This run uses the ASAP7 PDK with modified .lib files. The gates' delay, capacitance and power values were changed, so the results differ from those of the original ASAP7. The other PDK files (.lef, .gds, wire RC) are unchanged.

$ cat src/rtl/both_edge_event_tx.sv
// both_edge_event_tx: transmit side of a both-edge signalling link.
//
// Each accepted event toggles a_out_o exactly once. A downstream both-edge
// detector turns every transition into one event pulse. Bursts are buffered
// in a pending counter. Edges are spaced at least MinHold cycles apart so the
// receiver can resolve every edge.
//
// Optional feature (macro BOTH_EDGE_TX_LOOPBACK_EN):
//   Adds an internal both-edge detector on a_out_o, together with two outputs:
//   - tx_echo_o: one-cycle pulse in the cycle after each toggle.
//   - tx_err_o : sticky flag, set when an echo appears without a matching toggle.
//
// Parameters:
//   MaxPend   pending-event capacity (>= 1)
//   MinHold   minimum cycles a_out_o holds a level after a toggle (>= 1)
//   IdleLevel a_out_o value at reset
//
// Ports:
//   clk_i       clock, rising edge
//   rst_ni      asynchronous active-low reset
//   ev_valid_i  event request
//   ev_ready_o  ready to accept an event (registered state only)
//   flush_i     synchronous discard of all pending events
//   a_out_o     edge-encoded line
//   pend_cnt_o  events accepted but not yet transmitted
//   busy_o      events pending or hold in progress
//   tx_echo_o   (loopback only) echo pulse
//   tx_err_o    (loopback only) sticky echo error
module both_edge_event_tx #(
  parameter int unsigned  MaxPend   = 8,
  parameter int unsigned  MinHold   = 2,
  parameter logic         IdleLevel = 1'b0,
  localparam int unsigned PW        = $clog2(MaxPend + 1),
  localparam int unsigned HW        = $clog2(MinHold) + 1
) (
  input  logic          clk_i,
  input  logic          rst_ni,
  input  logic          ev_valid_i,
  output logic          ev_ready_o,
  input  logic          flush_i,
  output logic          a_out_o,
  output logic [PW-1:0] pend_cnt_o,
  output logic          busy_o
`ifdef BOTH_EDGE_TX_LOOPBACK_EN
  ,
  output logic          tx_echo_o,
  output logic          tx_err_o
`endif
);

  localparam logic [PW-1:0] MaxPendW = PW'(MaxPend);
  localparam logic [HW-1:0] HoldInit = HW'(MinHold - 1);

  typedef enum logic [0:0] {StIdle, StHold} state_e;

  state_e        state_q, state_d;
  logic [PW-1:0] pend_cnt_q, pend_cnt_d;
  logic [HW-1:0] hold_cnt_q, hold_cnt_d;
  logic          a_out_q, a_out_d;
  logic          accept;
  logic          toggle;

  // Ready depends only on registered state, so there is no combinational
  // path from ev_valid_i to ev_ready_o.
  always_comb begin
    ev_ready_o = (pend_cnt_q < MaxPendW);
    accept     = ev_valid_i && ev_ready_o;
    toggle     = (hold_cnt_q == '0) && (pend_cnt_q != '0) && !flush_i;
  end

  // Pending counter. Flush wins over an accept in the same cycle. When an
  // accept and a toggle coincide, the count stays unchanged.
  always_comb begin
    pend_cnt_d = pend_cnt_q;
    if (flush_i) begin
      pend_cnt_d = '0;
    end else if (accept && !toggle) begin
      pend_cnt_d = pend_cnt_q + PW'(1);
    end else if (!accept && toggle) begin
      pend_cnt_d = pend_cnt_q - PW'(1);
    end
  end

  // Line FSM. A running hold keeps counting down through a flush, so a level
  // is never held for less than MinHold cycles.
  always_comb begin
    state_d    = state_q;
    hold_cnt_d = hold_cnt_q;
    a_out_d    = a_out_q;
    unique case (state_q)
      StIdle: begin
        if (toggle) begin
          a_out_d = ~a_out_q;
          // With MinHold == 1 the line may toggle again on the next cycle.
          if (MinHold > 1) begin
            hold_cnt_d = HoldInit;
            state_d    = StHold;
          end
        end
      end
      StHold: begin
        hold_cnt_d = hold_cnt_q - HW'(1);
        if (hold_cnt_q == HW'(1)) begin
          state_d = StIdle;
        end
      end
    endcase
  end

  always_ff @(posedge clk_i or negedge rst_ni) begin
    if (!rst_ni) begin
      state_q    <= StIdle;
      pend_cnt_q <= '0;
      hold_cnt_q <= '0;
      a_out_q    <= IdleLevel;
    end else begin
      state_q    <= state_d;
      pend_cnt_q <= pend_cnt_d;
      hold_cnt_q <= hold_cnt_d;
      a_out_q    <= a_out_d;
    end
  end

  always_comb begin
    a_out_o    = a_out_q;
    pend_cnt_o = pend_cnt_q;
    busy_o     = (pend_cnt_q != '0) || (hold_cnt_q != '0);
  end

`ifdef BOTH_EDGE_TX_LOOPBACK_EN
  logic a_dly_q;
  logic toggled_q;
  logic tx_err_q;

  // The detector sees a_out_o one cycle delayed. An echo is therefore high in
  // the cycle right after a toggle edge, while toggled_q still records that
  // toggle.
  always_ff @(posedge clk_i or negedge rst_ni) begin
    if (!rst_ni) begin
      a_dly_q   <= IdleLevel;
      toggled_q <= 1'b0;
      tx_err_q  <= 1'b0;
    end else begin
      a_dly_q   <= a_out_q;
      toggled_q <= toggle;
      tx_err_q  <= tx_err_q | (tx_echo_o & ~toggled_q);
    end
  end

  always_comb begin
    tx_echo_o = a_out_q ^ a_dly_q;
    tx_err_o  = tx_err_q;
  end
`endif

endmodule

$ cat config.mk
export PLATFORM = asap7
export DESIGN_NAME = both_edge_event_tx
export DESIGN_NICKNAME = d
export VERILOG_FILES = /design/src/rtl/both_edge_event_tx.sv
export SDC_FILE = /design/constraint.sdc
export NUM_CORES = 1
export LEC_CHECK = 0
export ABC_AREA = 1
export ABC_CLOCK_PERIOD_IN_PS = 250
export BUFFER_PORTS_ARGS = -buffer_cell BUFx2_ASAP7_75t_R
export CAP_MARGIN = 20
export CORE_AREA = 1 1 5.3 5.5
export CORNER = TC
export DETAILED_ROUTE_END_ITERATION = 12
export DIE_AREA = 0 0 6.3 6.5
export GPL_TIMING_DRIVEN = 0
export MAX_ROUTING_LAYER = M5
export PLACE_DENSITY = 0.83
export SETUP_SLACK_MARGIN = 40.0
export SYNTH_ARGS = -nofsm -noshare
export SYNTH_HDL_FRONTEND = slang
export SYNTH_SLANG_ARGS = --single-unit
export TC_NLDM_LIB_FILES = /design/modified/asap7sc7p5t_AO_RVT_TT_nldm_211120.lib /design/modified/asap7sc7p5t_INVBUF_RVT_TT_nldm_220122.lib /design/modified/asap7sc7p5t_OA_RVT_TT_nldm_211120.lib /design/modified/asap7sc7p5t_SIMPLE_RVT_TT_nldm_211120.lib /design/modified/asap7sc7p5t_SEQ_RVT_TT_nldm_220123.lib
$ cat constraint.sdc
# times in ps, capacitances in fF
create_clock -name clk_i -period 250 [get_ports clk_i]
set_clock_uncertainty 10 [all_clocks]
set_input_delay 25 -clock clk_i [delete_from_list [all_inputs] [get_ports clk_i]]
set_output_delay 25 -clock clk_i [all_outputs]
set_load 2 [all_outputs]
$ cat asap7_excerpts/config.mk
# Excerpt of asap7/config.mk
# A value set with ?= is a default, which the design's own settings replace.
export DONT_USE_CELLS          = *x1p*_ASAP7* *xp*_ASAP7*
export DONT_USE_CELLS          += SDF* ICG*
export IO_PLACER_H             ?= M4
export IO_PLACER_V             ?= M5
export PLACE_DENSITY ?= 0.60
export MIN_ROUTING_LAYER       ?= M2
export MIN_CLK_ROUTING_LAYER   ?= M4
export MAX_ROUTING_LAYER       ?= M7
$ cat asap7_excerpts/tech.lef
# Excerpt of asap7/lef/asap7_tech_1x_201209.lef
LAYER M2
  TYPE ROUTING ;
  DIRECTION HORIZONTAL ;
  WIDTH 0.018 ;
  PITCH 0.045 0.036 ;
END M2
LAYER M3
  TYPE ROUTING ;
  DIRECTION VERTICAL ;
  PITCH 0.036 ;
  WIDTH 0.018 ;
END M3
LAYER M4
  TYPE ROUTING ;
  DIRECTION HORIZONTAL ;
  PITCH 0.048 ;
  WIDTH 0.024 ;
END M4
LAYER M5
  TYPE ROUTING ;
  DIRECTION VERTICAL ;
  PITCH 0.048 ;
  WIDTH 0.024 ;
END M5
LAYER M6
  TYPE ROUTING ;
  DIRECTION HORIZONTAL ;
  PITCH 0.064 ;
  WIDTH 0.032 ;
END M6
LAYER M7
  TYPE ROUTING ;
  DIRECTION VERTICAL ;
  PITCH 0.064 ;
  WIDTH 0.032 ;
  TYPE ROUTING ;
  DIRECTION VERTICAL ;
END M7
# Excerpt of asap7/lef/asap7sc7p5t_28_R_1x_220121a.lef
SITE asap7sc7p5t
  CLASS CORE ;
  SIZE 0.054 BY 0.270 ;
END asap7sc7p5t
$ cat asap7_excerpts/setRC.tcl
# Excerpt of asap7/setRC.tcl
# Resistance in kohm and capacitance in fF, per um of wire. Final timing uses extracted values instead.
set_layer_rc -layer M2 -resistance 4.62311E-02 -capacitance 1.84542E-01
set_layer_rc -layer M3 -resistance 3.63251E-02 -capacitance 1.53955E-01
set_layer_rc -layer M4 -resistance 2.03083E-02 -capacitance 1.89434E-01
set_layer_rc -layer M5 -resistance 1.93005E-02 -capacitance 1.71593E-01
set_layer_rc -layer M6 -resistance 1.18619E-02 -capacitance 1.76146E-01
set_layer_rc -layer M7 -resistance 1.25311E-02 -capacitance 1.47030E-01
set_wire_rc -signal -resistance 3.23151E-02 -capacitance 1.73323E-01
set_wire_rc -clock -resistance 5.13971E-02 -capacitance 1.44549E-01
$ cat asap7_excerpts/modified/cells.lib
/* Modified .lib (not the original ASAP7 values) */
/* An excerpt, not the whole library; the values are the modified ones that the flow read. It holds,
   for a selection of cell families, the type with the most total area after synthesis of the first
   run. It also covers part of the worst setup path after synthesis of the first run. Delay tables
   are given for some arcs of that path, cut to the rows and columns near its slews and loads. Where
   several tables fit an arc's edges, the slowest sets its delay; tables that set no delay on this
   path are left out. The other tables are samples, cut to their first index points. All files have
   the units and conditions of the first. Everything else is left out. */
/* /design/modified/asap7sc7p5t_AO_RVT_TT_nldm_211120.lib (modified) */
library (asap7sc7p5t_AO_RVT_TT_nldm_211120) {
  delay_model : table_lookup;
  capacitive_load_unit (1,ff);
  leakage_power_unit : "1pW";
  time_unit : "1ps";
  voltage_unit : "1V";
  nom_voltage : 0.7;
  lu_table_template (delay_template_7x7_x1) {
    variable_1 : input_net_transition;
    variable_2 : total_output_net_capacitance;
  }
  cell (AO21x2_ASAP7_75t_R) {
    area : 0.10206;
    pin (Y) {
      direction : output;
      function : "(A1 * A2) + (B)";
      timing () {
        related_pin : "A1";
        timing_sense : positive_unate;
        timing_type : combinational;
        cell_rise (delay_template_7x7_x1) {
          index_1 ("10, 20");
          index_2 ("1.44, 2.88, 5.76");
          values ( \
            "18.8585, 22.0735, 27.6657", \
            "20.819, 24.0178, 29.604" \
          );
        }
      }
    }
    pin (A1) {
      direction : input;
      capacitance : 0.751058;
      rise_capacitance : 0.751058;
      fall_capacitance : 0.740834;
    }
    pin (A2) {
      direction : input;
      capacitance : 0.77193;
      rise_capacitance : 0.77193;
      fall_capacitance : 0.771387;
    }
    pin (B) {
      direction : input;
      capacitance : 0.772802;
      rise_capacitance : 0.763028;
      fall_capacitance : 0.772802;
    }
  }
  cell (AOI21x1_ASAP7_75t_R) {
    area : 0.11664;
    leakage_power () {
      value : 64.7491;
    }
    pin (Y) {
      direction : output;
      function : "(!A1 * !B) + (!A2 * !B)";
    }
    pin (A1) {
      direction : input;
      capacitance : 1.5019;
      rise_capacitance : 1.48342;
      fall_capacitance : 1.5019;
    }
    pin (A2) {
      direction : input;
      capacitance : 1.30044;
      rise_capacitance : 1.30044;
      fall_capacitance : 1.29933;
    }
    pin (B) {
      direction : input;
      capacitance : 1.5314;
      rise_capacitance : 1.5314;
      fall_capacitance : 1.52874;
    }
  }
}
/* /design/modified/asap7sc7p5t_INVBUF_RVT_TT_nldm_220122.lib (modified) */
library (asap7sc7p5t_INVBUF_RVT_TT_nldm_211120) {
  lu_table_template (delay_template_7x7_x1) {
    variable_1 : input_net_transition;
    variable_2 : total_output_net_capacitance;
  }
  cell (BUFx6f_ASAP7_75t_R) {
    area : 0.1458;
    leakage_power () {
      value : 286.49;
    }
    pin (Y) {
      direction : output;
      function : "A";
      timing () {
        related_pin : "A";
        timing_sense : positive_unate;
        timing_type : combinational;
        cell_rise (delay_template_7x7_x1) {
          index_1 ("5, 10");
          index_2 ("2.88, 5.76, 11.52");
          values ( \
            "10.7229, 12.4906, 15.5949", \
            "11.9865, 13.7506, 16.8593" \
          );
        }
      }
    }
    pin (A) {
      direction : input;
      capacitance : 1.1307;
      rise_capacitance : 1.12959;
      fall_capacitance : 1.1307;
    }
  }
  cell (INVx1_ASAP7_75t_R) {
    area : 0.04374;
    leakage_power () {
      value : 31.2069;
    }
    pin (Y) {
      direction : output;
      function : "!A";
    }
    pin (A) {
      direction : input;
      capacitance : 0.650924;
      rise_capacitance : 0.650924;
      fall_capacitance : 0.650629;
    }
  }
  cell (INVx2_ASAP7_75t_R) {
    area : 0.05832;
    pin (Y) {
      direction : output;
      function : "!A";
      timing () {
        related_pin : "A";
        timing_sense : negative_unate;
        timing_type : combinational;
        cell_fall (delay_template_7x7_x1) {
          index_1 ("10, 20, 40, 80");
          index_2 ("1.44, 2.88, 5.76");
          values ( \
            "6.43256, 8.65865, 12.7681", \
            "8.44368, 11.4201, 15.9339", \
            "11.0878, 15.2017, 21.3237", \
            "14.4667, 20.1574, 28.7236" \
          );
        }
      }
    }
    pin (A) {
      direction : input;
      capacitance : 1.25245;
      rise_capacitance : 1.25245;
      fall_capacitance : 1.25119;
    }
  }
}
/* /design/modified/asap7sc7p5t_OA_RVT_TT_nldm_211120.lib (modified) */
library (asap7sc7p5t_OA_RVT_TT_nldm_211120) {
  lu_table_template (delay_template_7x7_x1) {
    variable_1 : input_net_transition;
    variable_2 : total_output_net_capacitance;
  }
  cell (OAI21x1_ASAP7_75t_R) {
    area : 0.11664;
    leakage_power () {
      value : 58.8357;
    }
    pin (Y) {
      direction : output;
      function : "(!A1 * !A2) + (!B)";
      timing () {
        related_pin : "A1";
        timing_sense : negative_unate;
        timing_type : combinational;
        cell_rise (delay_template_7x7_x1) {
          index_1 ("5, 10");
          index_2 ("0.72, 1.44");
          values ( \
            "12.7079, 16.2131", \
            "14.5738, 18.1142" \
          );
        }
      }
    }
    pin (A1) {
      direction : input;
      capacitance : 1.09015;
      rise_capacitance : 1.09015;
      fall_capacitance : 1.07511;
    }
    pin (A2) {
      direction : input;
      capacitance : 0.933447;
      rise_capacitance : 0.933447;
      fall_capacitance : 0.933374;
    }
    pin (B) {
      direction : input;
      capacitance : 1.22568;
      rise_capacitance : 1.22358;
      fall_capacitance : 1.22568;
    }
  }
}
/* /design/modified/asap7sc7p5t_SIMPLE_RVT_TT_nldm_211120.lib (modified) */
library (asap7sc7p5t_SIMPLE_RVT_TT_nldm_211120) {
  lu_table_template (delay_template_7x7_x1) {
    variable_1 : input_net_transition;
    variable_2 : total_output_net_capacitance;
  }
  power_lut_template (power_template_7x7_x1) {
    variable_1 : input_transition_time;
    variable_2 : total_output_net_capacitance;
  }
  cell (AND3x1_ASAP7_75t_R) {
    area : 0.08748;
    leakage_power () {
      value : 50.38;
    }
    pin (Y) {
      direction : output;
      function : "(A * B * C)";
      timing () {
        related_pin : "A";
        timing_sense : positive_unate;
        timing_type : combinational;
        cell_rise (delay_template_7x7_x1) {
          index_1 ("5, 10, 20");
          index_2 ("0.72, 1.44, 2.88");
          values ( \
            "24.3126, 28.511, 35.6912", \
            "25.7509, 30.0019, 37.0995", \
            "28.9323, 33.061, 40.2286" \
          );
        }
      }
    }
    pin (A) {
      direction : input;
      capacitance : 0.701808;
      rise_capacitance : 0.701031;
      fall_capacitance : 0.701808;
    }
    pin (B) {
      direction : input;
      capacitance : 0.658088;
      rise_capacitance : 0.658088;
      fall_capacitance : 0.64391;
    }
    pin (C) {
      direction : input;
      capacitance : 0.657225;
      rise_capacitance : 0.657225;
      fall_capacitance : 0.64174;
    }
  }
  cell (NAND2x1_ASAP7_75t_R) {
    area : 0.08748;
    leakage_power () {
      value : 37.4066;
    }
    pin (Y) {
      direction : output;
      function : "(!A) + (!B)";
      timing () {
        related_pin : "A";
        timing_sense : negative_unate;
        timing_type : combinational;
        cell_rise (delay_template_7x7_x1) {
          index_1 ("40, 80, 160");
          index_2 ("1.44, 2.88");
          values ( \
            "26.3331, 33.431", \
            "36.2414, 45.7102", \
            "50.0789, 62.9917" \
          );
        }
      }
      internal_power () {
        related_pin : "B";
        rise_power (power_template_7x7_x1) {
          index_1 ("5, 10, 20");
          index_2 ("0.72, 1.44, 2.88");
          values ( \
            "0.191956, 0.199592, 0.205776", \
            "0.184404, 0.190387, 0.197307", \
            "0.176934, 0.181486, 0.188381" \
          );
        }
      }
    }
    pin (A) {
      direction : input;
      capacitance : 1.0595;
      rise_capacitance : 1.0595;
      fall_capacitance : 1.02075;
    }
    pin (B) {
      direction : input;
      capacitance : 1.05965;
      rise_capacitance : 1.05806;
      fall_capacitance : 1.05965;
    }
  }
  cell (NOR2x2_ASAP7_75t_R) {
    area : 0.1458;
    leakage_power () {
      value : 124.736;
    }
    pin (Y) {
      direction : output;
      function : "(!A * !B)";
      timing () {
        related_pin : "A";
        timing_sense : negative_unate;
        timing_type : combinational;
        cell_rise (delay_template_7x7_x1) {
          index_1 ("5, 10, 20");
          index_2 ("1.44, 2.88");
          values ( \
            "11.3097, 14.7784", \
            "13.1183, 16.6094", \
            "15.9712, 19.8706" \
          );
        }
      }
    }
    pin (A) {
      direction : input;
      capacitance : 2.37487;
      rise_capacitance : 2.29105;
      fall_capacitance : 2.37487;
    }
    pin (B) {
      direction : input;
      capacitance : 2.52252;
      rise_capacitance : 2.52252;
      fall_capacitance : 2.51353;
    }
  }
  cell (OR2x2_ASAP7_75t_R) {
    area : 0.08748;
    pin (Y) {
      direction : output;
      function : "(A) + (B)";
      timing () {
        related_pin : "B";
        timing_sense : positive_unate;
        timing_type : combinational;
        cell_rise (delay_template_7x7_x1) {
          index_1 ("5, 10, 20");
          index_2 ("1.44, 2.88");
          values ( \
            "19.4925, 23.1952", \
            "21.3444, 25.1121", \
            "24.9962, 28.6647" \
          );
        }
      }
    }
    pin (A) {
      direction : input;
      capacitance : 0.511784;
      rise_capacitance : 0.500413;
      fall_capacitance : 0.511784;
    }
    pin (B) {
      direction : input;
      capacitance : 0.525972;
      rise_capacitance : 0.525972;
      fall_capacitance : 0.524755;
    }
  }
  cell (OR3x1_ASAP7_75t_R) {
    area : 0.08748;
    leakage_power () {
      value : 77.0535;
    }
    pin (Y) {
      direction : output;
      function : "(A) + (B) + (C)";
    }
    pin (A) {
      direction : input;
      capacitance : 0.597424;
      rise_capacitance : 0.597424;
      fall_capacitance : 0.595306;
    }
    pin (B) {
      direction : input;
      capacitance : 0.558593;
      rise_capacitance : 0.54716;
      fall_capacitance : 0.558593;
    }
    pin (C) {
      direction : input;
      capacitance : 0.558881;
      rise_capacitance : 0.546383;
      fall_capacitance : 0.558881;
    }
  }
  cell (TIEHIx1_ASAP7_75t_R) {
    area : 0.04374;
    leakage_power () {
      value : 0.508563;
    }
    pin (H) {
      direction : output;
      function : "1";
    }
  }
  cell (XOR2x2_ASAP7_75t_R) {
    area : 0.16038;
    leakage_power () {
      value : 160.328;
    }
    pin (Y) {
      direction : output;
      function : "(A * !B) + (!A * B)";
      timing () {
        related_pin : "A";
        timing_sense : negative_unate;
        timing_type : combinational;
        when : "B";
        cell_rise (delay_template_7x7_x1) {
          index_1 ("10, 20, 40");
          index_2 ("1.44, 2.88, 5.76");
          values ( \
            "25.0106, 27.8262, 32.6521", \
            "27.42, 30.2056, 35.0232", \
            "31.2543, 34.0677, 38.8888" \
          );
        }
      }
      internal_power () {
        related_pin : "B";
        when : "!A";
        rise_power (power_template_7x7_x1) {
          index_1 ("5, 10");
          index_2 ("1.44, 2.88");
          values ( \
            "0.237671, 0.245104", \
            "0.234307, 0.24215" \
          );
        }
      }
    }
    pin (A) {
      direction : input;
      capacitance : 1.06817;
      rise_capacitance : 0.973411;
      fall_capacitance : 1.06817;
    }
    pin (B) {
      direction : input;
      capacitance : 1.12756;
      rise_capacitance : 1.12756;
      fall_capacitance : 1.11863;
    }
  }
}
/* /design/modified/asap7sc7p5t_SEQ_RVT_TT_nldm_220123.lib (modified) */
library (asap7sc7p5t_SEQ_RVT_TT_nldm_220123) {
  lu_table_template (delay_template_7x7) {
    variable_1 : input_net_transition;
    variable_2 : total_output_net_capacitance;
  }
  power_lut_template (passive_power_template_7x1) {
    variable_1 : input_transition_time;
  }
  cell (DFFASRHQNx1_ASAP7_75t_R) {
    area : 0.37908;
    leakage_power () {
      value : 173.133;
    }
    pin (QN) {
      direction : output;
      function : "IQN";
      timing () {
        related_pin : "CLK";
        timing_sense : non_unate;
        timing_type : rising_edge;
        cell_fall (delay_template_7x7) {
          index_1 ("5, 10");
          index_2 ("2.88, 5.76, 11.52");
          values ( \
            "53.7729, 64.5162, 81.808", \
            "55.1563, 65.8996, 83.1952" \
          );
        }
      }
    }
    pin (CLK) {
      direction : input;
      capacitance : 0.611027;
      rise_capacitance : 0.611027;
      fall_capacitance : 0.608647;
      internal_power () {
        when : "(!D * !RESETN * !SETN * !QN)";
        rise_power (passive_power_template_7x1) {
          index_1 ("5, 10, 20");
          values ( \
            "0.38183, 0.377674, 0.370696" \
          );
        }
      }
    }
    pin (D) {
      direction : input;
      capacitance : 0.741416;
      rise_capacitance : 0.741416;
      fall_capacitance : 0.737557;
    }
    pin (RESETN) {
      direction : input;
      capacitance : 0.976523;
      rise_capacitance : 0.976523;
      fall_capacitance : 0.973268;
    }
    pin (SETN) {
      direction : input;
      capacitance : 1.42487;
      rise_capacitance : 1.42196;
      fall_capacitance : 1.42487;
    }
    ff (IQN,IQNN) {
      clear : "!SETN";
      clocked_on : "CLK";
      next_state : "!D";
      preset : "!RESETN";
    }
  }
}
The following results are with the modified .lib, not the original.
Yosys cells after proc, flatten, opt, wreduce, memory -nomap -nowiden
Index checks and enable logic that the tools add are counted.
- flip-flop bits (word level): 8
- bits of input ports: 4
- output and inout bits: 7
- reductions and logical operators: 14
- bitwise logic cells: 2
- equal/unequal tests: 2
- $lt $le $gt $ge: 1
- add/subtract/negate cells: 3
- muxes and demuxes: 8
- operators by type and width (kind ; count):
    2-to-1 mux 4 bit ; 3
    logical AND 1 bit ; 5
    adder 4 x 1 -> 4 bit (second input constant) ; 1
    less-than comparator 4 bit (second input constant) ; 1
    case mux 2 bit (2 select lines) ; 1
    nonzero test 4 bit ; 1
    subtractor 4 x 1 -> 4 bit (second input constant) ; 1
    logical NOT 1 bit ; 3
    nonzero test 3 bit ; 1
    == test 2 x 1 -> 1 bit (second input constant) ; 1
    logical NOT 2 bit ; 1
    2-to-1 mux 1 bit ; 2
    2-to-1 mux 2 bit ; 1
    != test 2 bit (second input constant) ; 1
    inverter 1 bit ; 2
    case mux 1 bit (2 select lines) ; 1
    AND reduction 2 bit ; 1
    nonzero test 2 bit ; 1
    subtractor 2 x 1 -> 2 bit (second input constant) ; 1
    logical OR 1 bit ; 1

Logic depth before layout (Yosys ltp)
Gate-level depths: netlist of the first run.
- depth in word-level cells: 7
- gate-level depth with buffers: 11
- gate-level depth less buffers: 10

Worst setup path after synthesis of the first run
OpenSTA, ideal clock, no wires.
- path kind: register to register
- start: register pend_cnt_q[3], in the netlist pend_cnt_o[3]
- end: register pend_cnt_q[1], in the netlist pend_cnt_o[1]
- stages on the path, launching flop included: 9
- period minus slack after synthesis: 264.6 ps
- setup slack: -14.6 ps
- data arrival time: 239.7 ps
- setup time: 14.9 ps
- cell sequence: DFFASRHQNx1 -> NAND2x1 -> INVx2 -> NAND2x2 -> AOI21x1 -> XOR2x2 -> OR2x2 -> AND3x1 -> AO21x2
- cells in the longest elaborated chain, start to end: 7
- RTL lines (element ; RTL line ; source):
    start, declared ; 57 ; logic [PW-1:0] pend_cnt_q, pend_cnt_d;
    start signal, assigned ; 118 ; pend_cnt_q <= pend_cnt_d;
    parallel branches: the longest is 7 deep, another holds less-than comparator 4 bit ; - ;
Several ways; the timed one is not identified.
A chain may end at the register's enable or synchronous reset.

Worst setup path after layout of the first run
- start: register hold_cnt_q[1]
- end: register pend_cnt_q[2], in the netlist pend_cnt_o[2]
- cells in the longest elaborated chain, start to end: 7
- RTL lines (element ; RTL line ; source):
    start, declared ; 58 ; logic [HW-1:0] hold_cnt_q, hold_cnt_d;
    start signal, assigned ; 119 ; hold_cnt_q <= hold_cnt_d;
    logical NOT 2 bit (*) ; 68 ; toggle = (hold_cnt_q == '0) && (pend_cnt_q != '0) && !flush_i;
    logical AND 1 bit (*) (2 in series) ; 68 ;
    logical NOT 1 bit ; 77 ; end else if (accept && !toggle) begin
    logical AND 1 bit ; 77 ;
    2-to-1 mux 4 bit ; 77 ;
    2-to-1 mux 4 bit ; 75 ; if (flush_i) begin
Every way passes the cells marked *; elsewhere a longest branch is shown, timed or not.

Use of the excerpt's cells after synthesis of the first run
- instances and area (cell ; count ; area (µm²)):
    DFFASRHQNx1 ; 8 ; 3.033
    NAND2x1 ; 8 ; 0.700
    XOR2x2 ; 4 ; 0.642
    INVx1 ; 14 ; 0.612
    AOI21x1 ; 4 ; 0.467
    INVx2 ; 4 ; 0.233
    OAI21x1 ; 2 ; 0.233
    AO21x2 ; 2 ; 0.204
    AND3x1 ; 2 ; 0.175
    OR3x1 ; 2 ; 0.175
    BUFx6f ; 1 ; 0.146
    NOR2x2 ; 1 ; 0.146
    OR2x2 ; 1 ; 0.087
    TIEHIx1 ; 1 ; 0.044
    other types (7) ; 14 ; 1.677
    total ; 68 ; 8.573

Cell delays on the worst setup path before layout of the first run
OpenSTA, ideal clock, no wires.
- path kind: register to register
- clock arrival at the launching flip-flop: 0.0 ps
- arcs (cell ; pins ; transitions ; slew at the input (ps) ; fanout ; output load (fF) ; arc delay (ps)):
    DFFASRHQNx1 ; CLK->QN ; rise->fall ; 0.0 ; 5 ; 5.75 ; 63.1
    NAND2x1 ; A->Y ; fall->rise ; 45.1 ; 2 ; 1.80 ; 29.4
    INVx2 ; A->Y ; rise->fall ; 31.7 ; 1 ; 2.18 ; 11.9
    NAND2x2 ; B->Y ; fall->rise ; 12.8 ; 3 ; 3.06 ; 15.3
    AOI21x1 ; A2->Y ; rise->fall ; 21.2 ; 4 ; 4.32 ; 19.4
    XOR2x2 ; A->Y ; fall->rise ; 30.0 ; 3 ; 4.10 ; 34.2
    OR2x2 ; B->Y ; rise->rise ; 17.9 ; 1 ; 0.70 ; 22.3
    AND3x1 ; A->Y ; rise->rise ; 9.6 ; 1 ; 0.75 ; 25.8
    AO21x2 ; A1->Y ; rise->rise ; 14.6 ; 1 ; 0.74 ; 18.2
- data arrival time: 239.7 ps
- data required time: 225.1 ps
- setup slack: -14.6 ps

The following results are with the modified .lib, not the original.
==> results of run 1 <==
[report_power, final]
part	switching, mW	internal, mW	total [mW]	leakage [nW]
combinational	0.0919	0.109	0.201	5.47
sequential	0.00609	0.0565	0.0626	0.770
clock	0.0141	0.0169	0.0310	0.143
total	0.112	0.183	0.295	6.38
[logic make-up (layout without fill, tap and decap cells)]
kind of cell / count (synthesis) / in the layout / share of synthesized area, %
AO/OA/AOI/OAI: 15 / 15 / 19.56
buffers and inverters: 19 / 50 / 11.56
AND/OR/NAND/NOR: 21 / 21 / 25.51
flip-flops: 8 / 8 / 35.37
XOR/XNOR: 4 / 4 / 7.483
other: 1 / 8 / 0.5102
[timing repair]
| action | in CTS | in global routing |
|---|---|---|
| gates resized for setup | 2 | 1 |
| pin swaps | 7 | 13 |
| endpoints found under the hold margin | 8 | 0 |
| setup buffers | 11 | 5 |
| endpoints found under the setup margin | 7 | 7 |
| cloned | 0 | 0 |
| hold buffers | 2 | 0 |
[final cells by class]
cell class / count / area [µm²] / share of cell area, %
clock buffer: 3 / 0.2187 / 1.740
tap: 32 / 0.9331 / 7.425
multi-input combinational: 40 / 4.636 / 36.89
sequential: 8 / 3.033 / 24.13
inverter: 18 / 0.8602 / 6.845
tie: 8 / 0.3499 / 2.784
buffer: 1 / 0.1458 / 1.160
timing repair buffer: 28 / 2.391 / 19.03
[flip-flops by register name, summed over array words and instances (netlist names)]
register,flops
pend_cnt_o,4
hold_cnt_q,2
a_out_o,1
state_q,1
[synth_stat cells (all sizes together)]
cell	instances	area (µm²)
AO31	1	0.2333
OA21	1	0.1021
AND2	2	0.2333
DFFASRHQN	8	3.033
OR3	2	0.1750
AOI21	4	0.4666
NOR2	2	0.2333
BUF	1	0.1458
INV	18	0.8456
AND3	2	0.1750
OR2	1	0.08748
OAI21	2	0.2333
XOR2	4	0.6415
TIEHI	1	0.04374
AO21	7	0.6415
NAND2	12	1.283
[per-stage QoR]
| step | hold slack, ps | std cells | util (%) |
|---|---|---|---|
| floorplan | -1.930 | 75 | - |
| global placement | 15.73 | 117 | 57.20 |
| detailed placement | 15.86 | 117 | 57.20 |
| CTS | 7.094 | 133 | 65.19 |
| global route | 7.569 | 138 | 68.20 |
| finish | 7.167 | 138 | 68.20 |
[per-layer routing]
layer / part of all wire [%] / wire length [µm]
M2: 37 / 64
M3: 53 / 91
M4: 7.0 / 12
M5: 1.8 / 3
M6: 0 / 0
M7: 0 / 0
[worst reg2reg max path, delay by kind of cell (launching register included)]
family | cells | stage delay (ps)
compound gates | 2 | 46
flops | 1 | 56
buf+inv | 2 | 18
simple gates | 5 | 105
[final timing paths]
check | startpoint | to | slack, ps | cells after the start
max in group asynchronous | rst_ni | state_q | 210 | 3
worst max register to register | hold_cnt_q[1] | pend_cnt_o[2] | -0.06 | 9
min in group clk_i | flush_i | pend_cnt_o[3] | 33 | 4
worst min-delay path | rst_ni | hold_cnt_q[0] | 7 | 3
worst max-delay path | hold_cnt_q[1] | pend_cnt_o[2] | -0.06 | 9
worst min register to register | a_out_o | a_out_o | 51 | 2
==> summary.txt, run 1 <==
Final layout
  – Layout cell share with drive strength beyond 1: 51.89%
  – Ant diodes: 0
  – Final nets: 112
  – Most common cell after layout, fill and taps aside: BUFx2
  – Design area: ~13 µm²
  – Fillers: 110
  – Most frequent cells in the layout: 15 x BUFx2, 14 x BUFx3, 13 x INVx1
  – Area Growth Syn to Fin: 46.60%

Timing
  – Final setup margin: -0.05576 ps
  – Fin crit share: 100.0%
  – Final setup fails: 1
  – Hold Fails Final Rpt: 0
  – RSZ-0062 raised after global routing: true
  – Slew HR: 88.42%
  – Max Transition Viols Final: 0
  – Sum Neg Setup Slack: -0.05576 ps
  – Minimum clock period: 250.1 ps
  – Fmax achieved: 3999 MHz
  – Least-Margin Pin Slew: 37.04 ps

Global route
  – Total grt overflow: 0
  – GRT Util Overall: 6.715%
  – Maximum number of pins on one net before global-route repair: 9
  – M4 usage: 2.700%
  – M2 Use GR: 10.39%
  – Number of global-route vias before repair: 613
  – Grt peak-use layer: M3
  – First-pass GRT wire length: about 270 µm
  – Global Route M3 Usage: 10.89%

Place
  – PortBufs: 10
  – Post-DP HPWL: 110 µm
  – Post-place setup slack: -18.60 ps
  – Placer Congestion: just under 0.5
  – Placed cell areas: about 11 µm²

Worst setup path
  – Critical path class: flop to flop
  – Crit-path most repeated cell: NAND2x1
  – CP Launch Type: flop
  – WP data arrival: roughly 250 ps
  – Top cell family by delay on the critical path: simple AND/OR/NAND/NOR gates
  – CP Cell Sequence: NAND2x2 -> NOR2x2 -> NAND2x1 -> OA21x2 -> AND2x4 -> NAND2x1 -> INVx1 -> AOI21x1 -> INVx2
  – CP Max Fanout: 4
  – WP buf/inv: 2
  – Worst EP required: roughly 250 ps
  – Worst setup EP type: flop
  – Max incr delay on CP: 56 ps
  – Slowest stage cell, crit path: DFFASRHQNx1

Routing
  – Avg WL per Cell: 1.239 µm
  – Initial DRT Pass Iterations: 2
  – Drt initial violations: 7
  – Vias/cell: 4.783
  – Vias after detailed routing: 660
  – DRT antenna net count: 0
  – WL final: between 150 and 200 µm
  – Residual DRC: 0

Floorplan
  – Die X: ~6.3 µm
  – # rows: 16
  – Core area: 18.43 µm²
  – Initial core utilization: 46.52%
  – IO Pins: 11
  – Height of the die: 6.500 µm
  – Die area: 40.95 µm²

Power and ir drop
  – VDD IR max: 6556 µV
  – Pwr dens: about 23000 nW/µm²
  – Leak: 6.383 nW
  – Total chip power: 0.2949 mW

Synthesis
  – Post-Syn Instances: 68
  – Register area share after synthesis: 35.37%
  – Yosys warns: 1
  – Cell area after synthesis: between 8 and 9 µm²
  – Count of cell types in the netlist: 21
  – Syn_area_per_cell: about 0.13 µm²
  – Synthesis-stage register bit count: 8

Clock network
  – Reg clk slew, reported paths: 13 ps
  – Worst-Skew Late Latency: 27 ps
  – CTS sink count: 8
  – TritonCTS Buffers: 3
  – CTS tree: built
  – Number of H-tree levels: 1
  – Root Buffer: BUFx2
  – Clock Path Buffers: 2

Worst hold path
  – Worst hold-check path type: input port to asynchronous set/reset pin

Flow run
  – Number of max-cap violations: 0

Run status
  – Failing checks: setup timing
  – Status: complete, but fails checks
Power figures use the tool's default switching activity.
==> inputs of run 2 (changes only) <==
--- a/config.mk
+++ b/config.mk
@@ -5,17 +5,17 @@
 export SDC_FILE = /design/constraint.sdc
 export NUM_CORES = 1
 export LEC_CHECK = 0
-export ABC_AREA = 1
+export ABC_AREA = 0
 export ABC_CLOCK_PERIOD_IN_PS = 250
 export BUFFER_PORTS_ARGS = -buffer_cell BUFx2_ASAP7_75t_R
 export CAP_MARGIN = 20
-export CORE_AREA = 1 1 5.3 5.5
+export CORE_AREA = 1 1 5.2 5.4
 export CORNER = TC
 export DETAILED_ROUTE_END_ITERATION = 12
-export DIE_AREA = 0 0 6.3 6.5
+export DIE_AREA = 0 0 6.2 6.4
 export GPL_TIMING_DRIVEN = 0
 export MAX_ROUTING_LAYER = M5
-export PLACE_DENSITY = 0.83
+export PLACE_DENSITY = 0.82
 export SETUP_SLACK_MARGIN = 40.0
 export SYNTH_ARGS = -nofsm -noshare
 export SYNTH_HDL_FRONTEND = slang
The following results are with the modified .lib, not the original.
==> run 2 against run 1 <==
Net effect: the flow now finishes without violations; via count fell by 4.4%; critical path depth fell by 5; fmax rose by 6.3%; routed wire length fell by 12%; global-route usage rose by 0.44 points; worst hold slack got worse by 0.21 ps; first-iteration DRC count rose by 86%; flip-flop and latch count did not move; die area fell by 3.1%; worst setup slack improved by 15 ps; final cell count fell by 9.4%; largest cell class unchanged; largest power group unchanged.
==> summary.txt, run 2 <==
Routing
  – Residual DRC: 0 (unchanged)
  – Avg WL per Cell: 1.200 µm (-3.2%)
  – Drt initial violations: 13 (+6)
  – WL M4: 12 µm (unchanged)
  – Wire length on M2: 57 µm (-11%)
  – Vias after detailed routing: 631 (-4.4%)
  – M3 wire len: 71 µm (-22%)
  – WL final: 150 µm (-12%)
  – DRT antenna net count: 0 (unchanged)
  – Vias/cell: 5.048 (+5.5%)
  – Initial DRT Pass Iterations: 3 (+1)

Global route
  – Number of global-route vias before repair: 624 (+1.8%)
  – First-pass GRT wire length: 259 µm (-3.0%)
  – Total grt overflow: 0 (unchanged)
  – GRT Util Overall: 7.150% (+0.44 points)
  – Maximum number of pins on one net before global-route repair: 10 (+1)

Synthesis
  – Simple-Gate Fraction of Synth Area: 28.28% (+2.8 points)
  – Yosys warns: 1 (unchanged)
  – Count of cell types in the netlist: 22 (+4.8%)
  – Area leader, netlist: DFFASRHQNx1
  – Largest family of logic cells by synthesized area: simple AND/OR/NAND/NOR gates
  – Register area share after synthesis: 37.96% (+2.6 points)
  – Cell area after synthesis: 7.990 µm² (-6.8%)
  – Post-synthesis xor/xnor area fraction: 8.029% (+0.55 points)
  – Synth top cells by count: 10 x INVx1, 8 x DFFASRHQNx1, 6 x AND2x2, 4 x XNOR2x2
  – Synth area leaders: DFFASRHQNx1 38%, XNOR2x2 8.0%, AND2x2 6.6%, INVx1 5.5%, OR4x1 3.8%
  – Synthesis-stage register bit count: 8 (unchanged)
  – Dominant cell by count in the synthesized netlist: INVx1
  – Post-Syn Instances: 59 (-13%)
  – Compound-Gate Fraction of Synth Area: 14.23% (-5.3 points)
  – Ys flop type: DFFASRHQNx1
  – Syn_area_per_cell: 0.1354 µm² (+7.4%)
  – Yosys top cell area share: 37.96% (+2.6 points)
  – Adder-Cell Fraction of Synth Area: 0% (unchanged)
  – Async set-reset flop share out of synthesis: 100.0% (unchanged)

Floorplan
  – IO Pins: 11 (unchanged)
  – # rows: 16 (unchanged)
  – Core area: 17.96 µm² (-2.5%)
  – Die X: 6.200 µm (-1.6%)
  – Initial core utilization: 44.48% (-2.0 points)
  – Die area: 39.68 µm² (-3.1%)
  – Height of the die: 6.400 µm (-1.5%)

Flow run
  – Number of max-cap violations: 0 (unchanged)

Power and ir drop
  – Total chip power: 0.2536 mW (-14%)
  – Leak: 6.175 nW (-3.3%)
  – VDD IR max: 6451 µV (-1.6%)
  – Pwr dens: 21690 nW/µm² (-7.6%)

Timing
  – Final setup fails: 0 (-1)
  – Sum Neg Setup Slack: 0 ps (+0.05576 ps)
  – RSZ-0062 raised after global routing: true
  – Smallest hold slack: 6.957 ps (-0.2103 ps)
  – Slew HR: 88.53% (+0.10 points)
  – Max Transition Viols Final: 0 (unchanged)
  – Fmax achieved: 4252 MHz (+6.3%)
  – Final setup margin: 14.83 ps (+14.89 ps)
  – Least-Margin Pin Slew: 36.71 ps (-0.3323 ps)
  – Hold Fails Final Rpt: 0 (unchanged)
  – Minimum clock period: 235.2 ps (-14.89 ps)
  – Fin crit share: 94.07% (-6.0 points)

Clock network
  – Clock Path Buffers: 2 (unchanged)
  – CTS tree: built
  – CTS sink count: 8 (unchanged)
  – Root Buffer: BUFx2
  – Number of H-tree levels: 1 (unchanged)
  – Worst-Skew Late Latency: 28 ps (about the same)
  – TritonCTS Buffers: 3 (unchanged)
  – Reg clk slew, reported paths: 13 ps (about the same)

Place
  – Placed cell areas: 9.944 µm² (-5.7%)
  – Cells after DPL: 107 (-8.5%)
  – Post-place setup slack: -0.09887 ps (+18.50 ps)
  – Post-DP HPWL: 96.70 µm (-12%)
  – PortBufs: 9 (-1)
  – Placer Congestion: 0.5223 (+5.7%)

Final layout
  – Most frequent cells in the layout: 13 x BUFx3, 13 x BUFx2, 10 x INVx1
  – Final design utilization: 65.10% (-3.1 points)
  – Design area: 11.69 µm² (-7.0%)
  – Ant diodes: 0 (unchanged)
  – Area Growth Syn to Fin: 46.35%
  – Final nets: 99 (-12%)
  – Layout cell share with drive strength beyond 1: 53.76% (+1.9 points)
  – Number of flip-flops in the largest register: 4 (unchanged)
  – Non-Filler Instances: 125 (-9.4%)

Worst setup path
  – Worst EP required: 264 ps (+11 ps)
  – CP Launch Type: flop
  – Critical path class: flop to flop
  – CP Max Fanout: 4 (unchanged)
  – Worst reg2reg path depth: 4 (-5)
  – WP data arrival: 249 ps (-3 ps)
  – Worst setup EP type: flop

Run status
  – Status: completed

Worst hold path
  – Worst hold-check path type: input port to asynchronous set/reset pin
==> run 2: cell types whose count changed after synthesis, sizes merged, moves of 2 or more <==
cell	previous run	this run
AND2	2	6
AO21	7	3
AOI21	4	0
BUF	1	3
INV	18	11
NAND2	12	3
OA211	0	2
OR4	0	3
OR5	0	2
XNOR2	0	4
XOR2	4	0
==> run 2: path summary, 6_finish.rpt <==
check / start / to / slack [ps]
setup / recovery: pend_cnt_o[3] / pend_cnt_o[2] / 15
hold / removal: rst_ni / pend_cnt_o[1] / 7
setup reg to reg: pend_cnt_o[3] / pend_cnt_o[2] / 15
hold reg to reg: a_out_o / a_out_o / 51
max in group asynchronous: rst_ni / hold_cnt_q[0] / 211
min in group clk_i: flush_i / pend_cnt_o[3] / 27
==> run 2: final cells by class <==
| class | instances | area, µm² |
|---|---|---|
| Buffer | 3 | 0.3791 |
| Tie cell | 8 | 0.3499 |
| Inverter | 11 | 0.4957 |
| Multi-Input combinational cell | 36 | 4.214 |
| Tap cell | 32 | 0.9331 |
| Sequential cell | 8 | 3.033 |
| Timing Repair Buffer | 24 | 2.070 |
| Clock buffer | 3 | 0.2187 |
| Fill cell | 92 | 6.269 |
==> run 2: metal layers <==
metal | global-route usage, % | part of all wire [%] | vias to the layer above
M1 | - | - | 252
M2 | 12.38 | 38 | 336
M3 | 9.791 | 47 | 34
M4 | 1.476 | 8.0 | 9
M5 | 3.564 | 6.0 | 0
M6 | - | 0 | 0
M7 | - | 0 | -
==> run 2: kinds of logic (layout without fill, tap and decap cells) <==
kind of cell	after synthesis	in the layout
flip-flops	8	8
other	1	8
AO/OA/AOI/OAI	10	10
AND/OR/NAND/NOR	22	22
buffers and inverters	14	41
XOR/XNOR	4	4
==> run 2: where the power goes <==
part           internal, mW  switching (mW)
clock                0.0169          0.0143
combinational        0.0854          0.0540
sequential           0.0710          0.0120
==> run 2: what timing repair did <==
item	4_1_cts	5_1_grt
setup endpoints to repair	8	7
setup buffers	12	1
pin swaps	8	4
hold buffers	2	0
resized for setup	2	1
endpoints found under the hold margin	8	0
==> run 2: worst max-delay path: stages, from the launching register on <==
cell and delay, ps:
DFFASRHQNx1 58, AND2x4 32, OR5x1 55, OA211x2 51, AO21x2 24
==> inputs of run 3 (changes only) <==
--- a/config.mk
+++ b/config.mk
@@ -7,15 +7,17 @@
 export LEC_CHECK = 0
 export ABC_AREA = 0
 export ABC_CLOCK_PERIOD_IN_PS = 250
-export BUFFER_PORTS_ARGS = -buffer_cell BUFx2_ASAP7_75t_R
 export CAP_MARGIN = 20
-export CORE_AREA = 1 1 5.2 5.4
+export CORE_AREA = 1 1 5.1 5.3
 export CORNER = TC
+export CTS_CLUSTER_DIAMETER = 30
+export CTS_CLUSTER_SIZE = 12
 export DETAILED_ROUTE_END_ITERATION = 12
-export DIE_AREA = 0 0 6.2 6.4
+export DIE_AREA = 0 0 6.1 6.3
+export DONT_BUFFER_PORTS = 1
 export GPL_TIMING_DRIVEN = 0
 export MAX_ROUTING_LAYER = M5
-export PLACE_DENSITY = 0.82
+export PLACE_DENSITY = 0.79
 export SETUP_SLACK_MARGIN = 40.0
 export SYNTH_ARGS = -nofsm -noshare
 export SYNTH_HDL_FRONTEND = slang
The following results are with the modified .lib, not the original.
==> run 3 against run 2 <==
Net effect: critical path depth up 1; sequential share of layout area up 1.5 points; clock power rose by 4%; register-to-register slack worse by 12 ps; critical path type unchanged; largest cell class unchanged.
==> summary.txt, run 3 (synthesis gave the netlist of run 2 again) <==
Clock network
  – Number of H-tree levels: 1 (unchanged)
  – CTS sink count: 8 (unchanged)
  – Clock Path Buffers: 2 (unchanged)
  – Root Buffer: BUFx2
  – Worst-Skew Late Latency: 28 ps (about the same)
  – Reg clk slew, reported paths: 14 ps (about the same)
  – CTS tree: built
  – TritonCTS Buffers: 3 (unchanged)

Floorplan
  – Height of the die: 6.300 µm (-1.6%)
  – Initial core utilization: 48.71% (+4.2 points)
  – Core area: 16.40 µm² (-8.7%)
  – # rows: 15 (-1)
  – Die X: 6.100 µm (-1.6%)
  – IO Pins: 11 (unchanged)
  – Die area: 38.43 µm² (-3.2%)

Timing
  – Hold Fails Final Rpt: 0 (unchanged)
  – Sum Neg Setup Slack: 0 ps (unchanged)
  – Fmax achieved: 4044 MHz (-4.9%)
  – RSZ-0062 raised after global routing: true
  – Final setup fails: 0 (unchanged)
  – Max Transition Viols Final: 0 (unchanged)
  – Final setup margin: 2.739 ps (-12.09 ps)
  – Smallest hold slack: 6.713 ps (-0.2444 ps)
  – Fin crit share: 98.90% (+4.8 points)
  – Least-Margin Pin Slew: 55.60 ps (+18.89 ps)
  – Slew HR: 82.62% (-5.9 points)
  – Minimum clock period: 247.3 ps (+12.09 ps)

Place
  – Placer Congestion: 0.5274 (+0.98%)
  – PortBufs: 0 (-9)
  – Post-DP HPWL: 97 µm (+0.31%)
  – Placed cell areas: 9.229 µm² (-7.2%)
  – Post-place setup slack: -9.949 ps (-9.850 ps)
  – Cells after DPL: 96 (-10%)

Worst hold path
  – Worst hold-check path type: input port to asynchronous set/reset pin

Routing
  – WL final: 142 µm (-5.3%)
  – Vias after detailed routing: 618 (-2.1%)
  – Avg WL per Cell: 1.257 µm (+4.7%)
  – Vias/cell: 5.469 (+8.3%)
  – DRT antenna net count: 0 (unchanged)
  – Residual DRC: 0 (unchanged)
  – Drt initial violations: 10 (-3)
  – Initial DRT Pass Iterations: 2 (-1)

Global route
  – GRT Util Overall: 6.655% (-0.50 points)
  – Number of global-route vias before repair: 558 (-11%)
  – Total grt overflow: 0 (unchanged)
  – First-pass GRT wire length: 239 µm (-7.7%)
  – Maximum number of pins on one net before global-route repair: 11 (+1)

Worst setup path
  – CP Max Fanout: 5 (+1)
  – CP Launch Type: flop
  – Slowest stage cell, crit path: DFFASRHQNx1
  – CP Cell Sequence: AND4x2 -> BUFx6f -> OR5x1 -> OA211x2 -> AO21x2
  – Max incr delay on CP: 68 ps (+10 ps)
  – Reg2reg setup slack: 3 ps (-12 ps)
  – WP data arrival: 262 ps (+13 ps)
  – Reg-to-reg startpoint: pend_cnt_o[3]
  – Reg2reg end: pend_cnt_o[1]
  – Worst reg2reg path depth: 5 (+1)
  – Critical path class: flop to flop
  – Worst setup EP type: flop
  – Worst EP required: 265 ps (about the same)

Final layout
  – Most common cell after layout, fill and taps aside: INVx1
  – Final nets: 89 (-10%)
  – Design area: 11.07 µm² (-5.4%)
  – Area Growth Syn to Fin: 38.50%
  – Ant diodes: 0 (unchanged)
  – Layout cell share with drive strength beyond 1: 48.19% (-5.6 points)
  – Most frequent cells in the layout: 10 x INVx1, 9 x BUFx3, 8 x DFFASRHQNx1, 8 x TIEHIx1, 6 x BUFx2
  – Final design utilization: 67.47% (+2.4 points)
  – Fillers: 87 (-5.4%)
  – Non-Filler Instances: 113 (-9.6%)
  – Number of flip-flops in the largest register: 4 (unchanged)

Power and ir drop
  – Leak: 5.218 nW (-15%)
  – Pwr dens: 22540 nW/µm² (+3.9%)
  – VDD IR max: 6999 µV (+8.5%)
  – Total chip power: 0.2494 mW (-1.6%)

Run status
  – Status: completed

Flow run
  – Number of max-cap violations: 0 (unchanged)
## run 3: final cells by class
cell class	instances	area [µm²]	share of cell area (%)
buffer	3	0.3791	3.426
clock buffer	3	0.2187	1.976
inverter	11	0.4957	4.480
multi-input combinational	37	4.505	40.71
sequential	8	3.033	27.40
tap	30	0.8748	7.905
tie	8	0.3499	3.162
timing repair buffer	13	1.210	10.94
## run 3: critical path: cells and delay by family, from the launching register on
family	cells	cell delay [ps]
flops	1	68
simple gates	2	78
buf+inv	1	15
compound gates	2	72
## run 3: metal layers
layer  track usage (%)  share of wire, %  wire length, µm
M2               9.979                35               49
M3               9.845                50               71
M4               2.752               9.9               14
M5               2.612               4.2                6
M6                   -                 0                0
M7                   -                 0                0
## run 3: what timing repair did
action	in CTS	in global routing
setup endpoints to repair	8	8
pin swaps	6	5
hold buffers	3	0
endpoints found under the hold margin	8	0
gates cloned	1	0
setup buffers	7	3
gates resized for setup	4	1
## run 3: worst max path at each step
stage / from / depth (start not counted) / slack, ps / endpoint
2_1_floorplan: pend_cnt_o[3] / 4 / 2 / pend_cnt_o[1]
3_3_place_gp: pend_cnt_o[3] / 4 / -9 / pend_cnt_o[2]
3_5_place_dp: pend_cnt_o[3] / 4 / -10 / pend_cnt_o[2]
4_1_cts: pend_cnt_o[3] / 4 / 2 / pend_cnt_o[2]
5_1_grt: pend_cnt_o[3] / 5 / -2 / pend_cnt_o[1]
6_report: pend_cnt_o[3] / 5 / 3 / pend_cnt_o[1]
## run 3: power by group
part / leakage, nW / internal (mW) / switching (mW)
Combinational: 4.29 / 0.0776 / 0.0570
Sequential: 0.786 / 0.0709 / 0.0115
Clock: 0.143 / 0.0169 / 0.0154
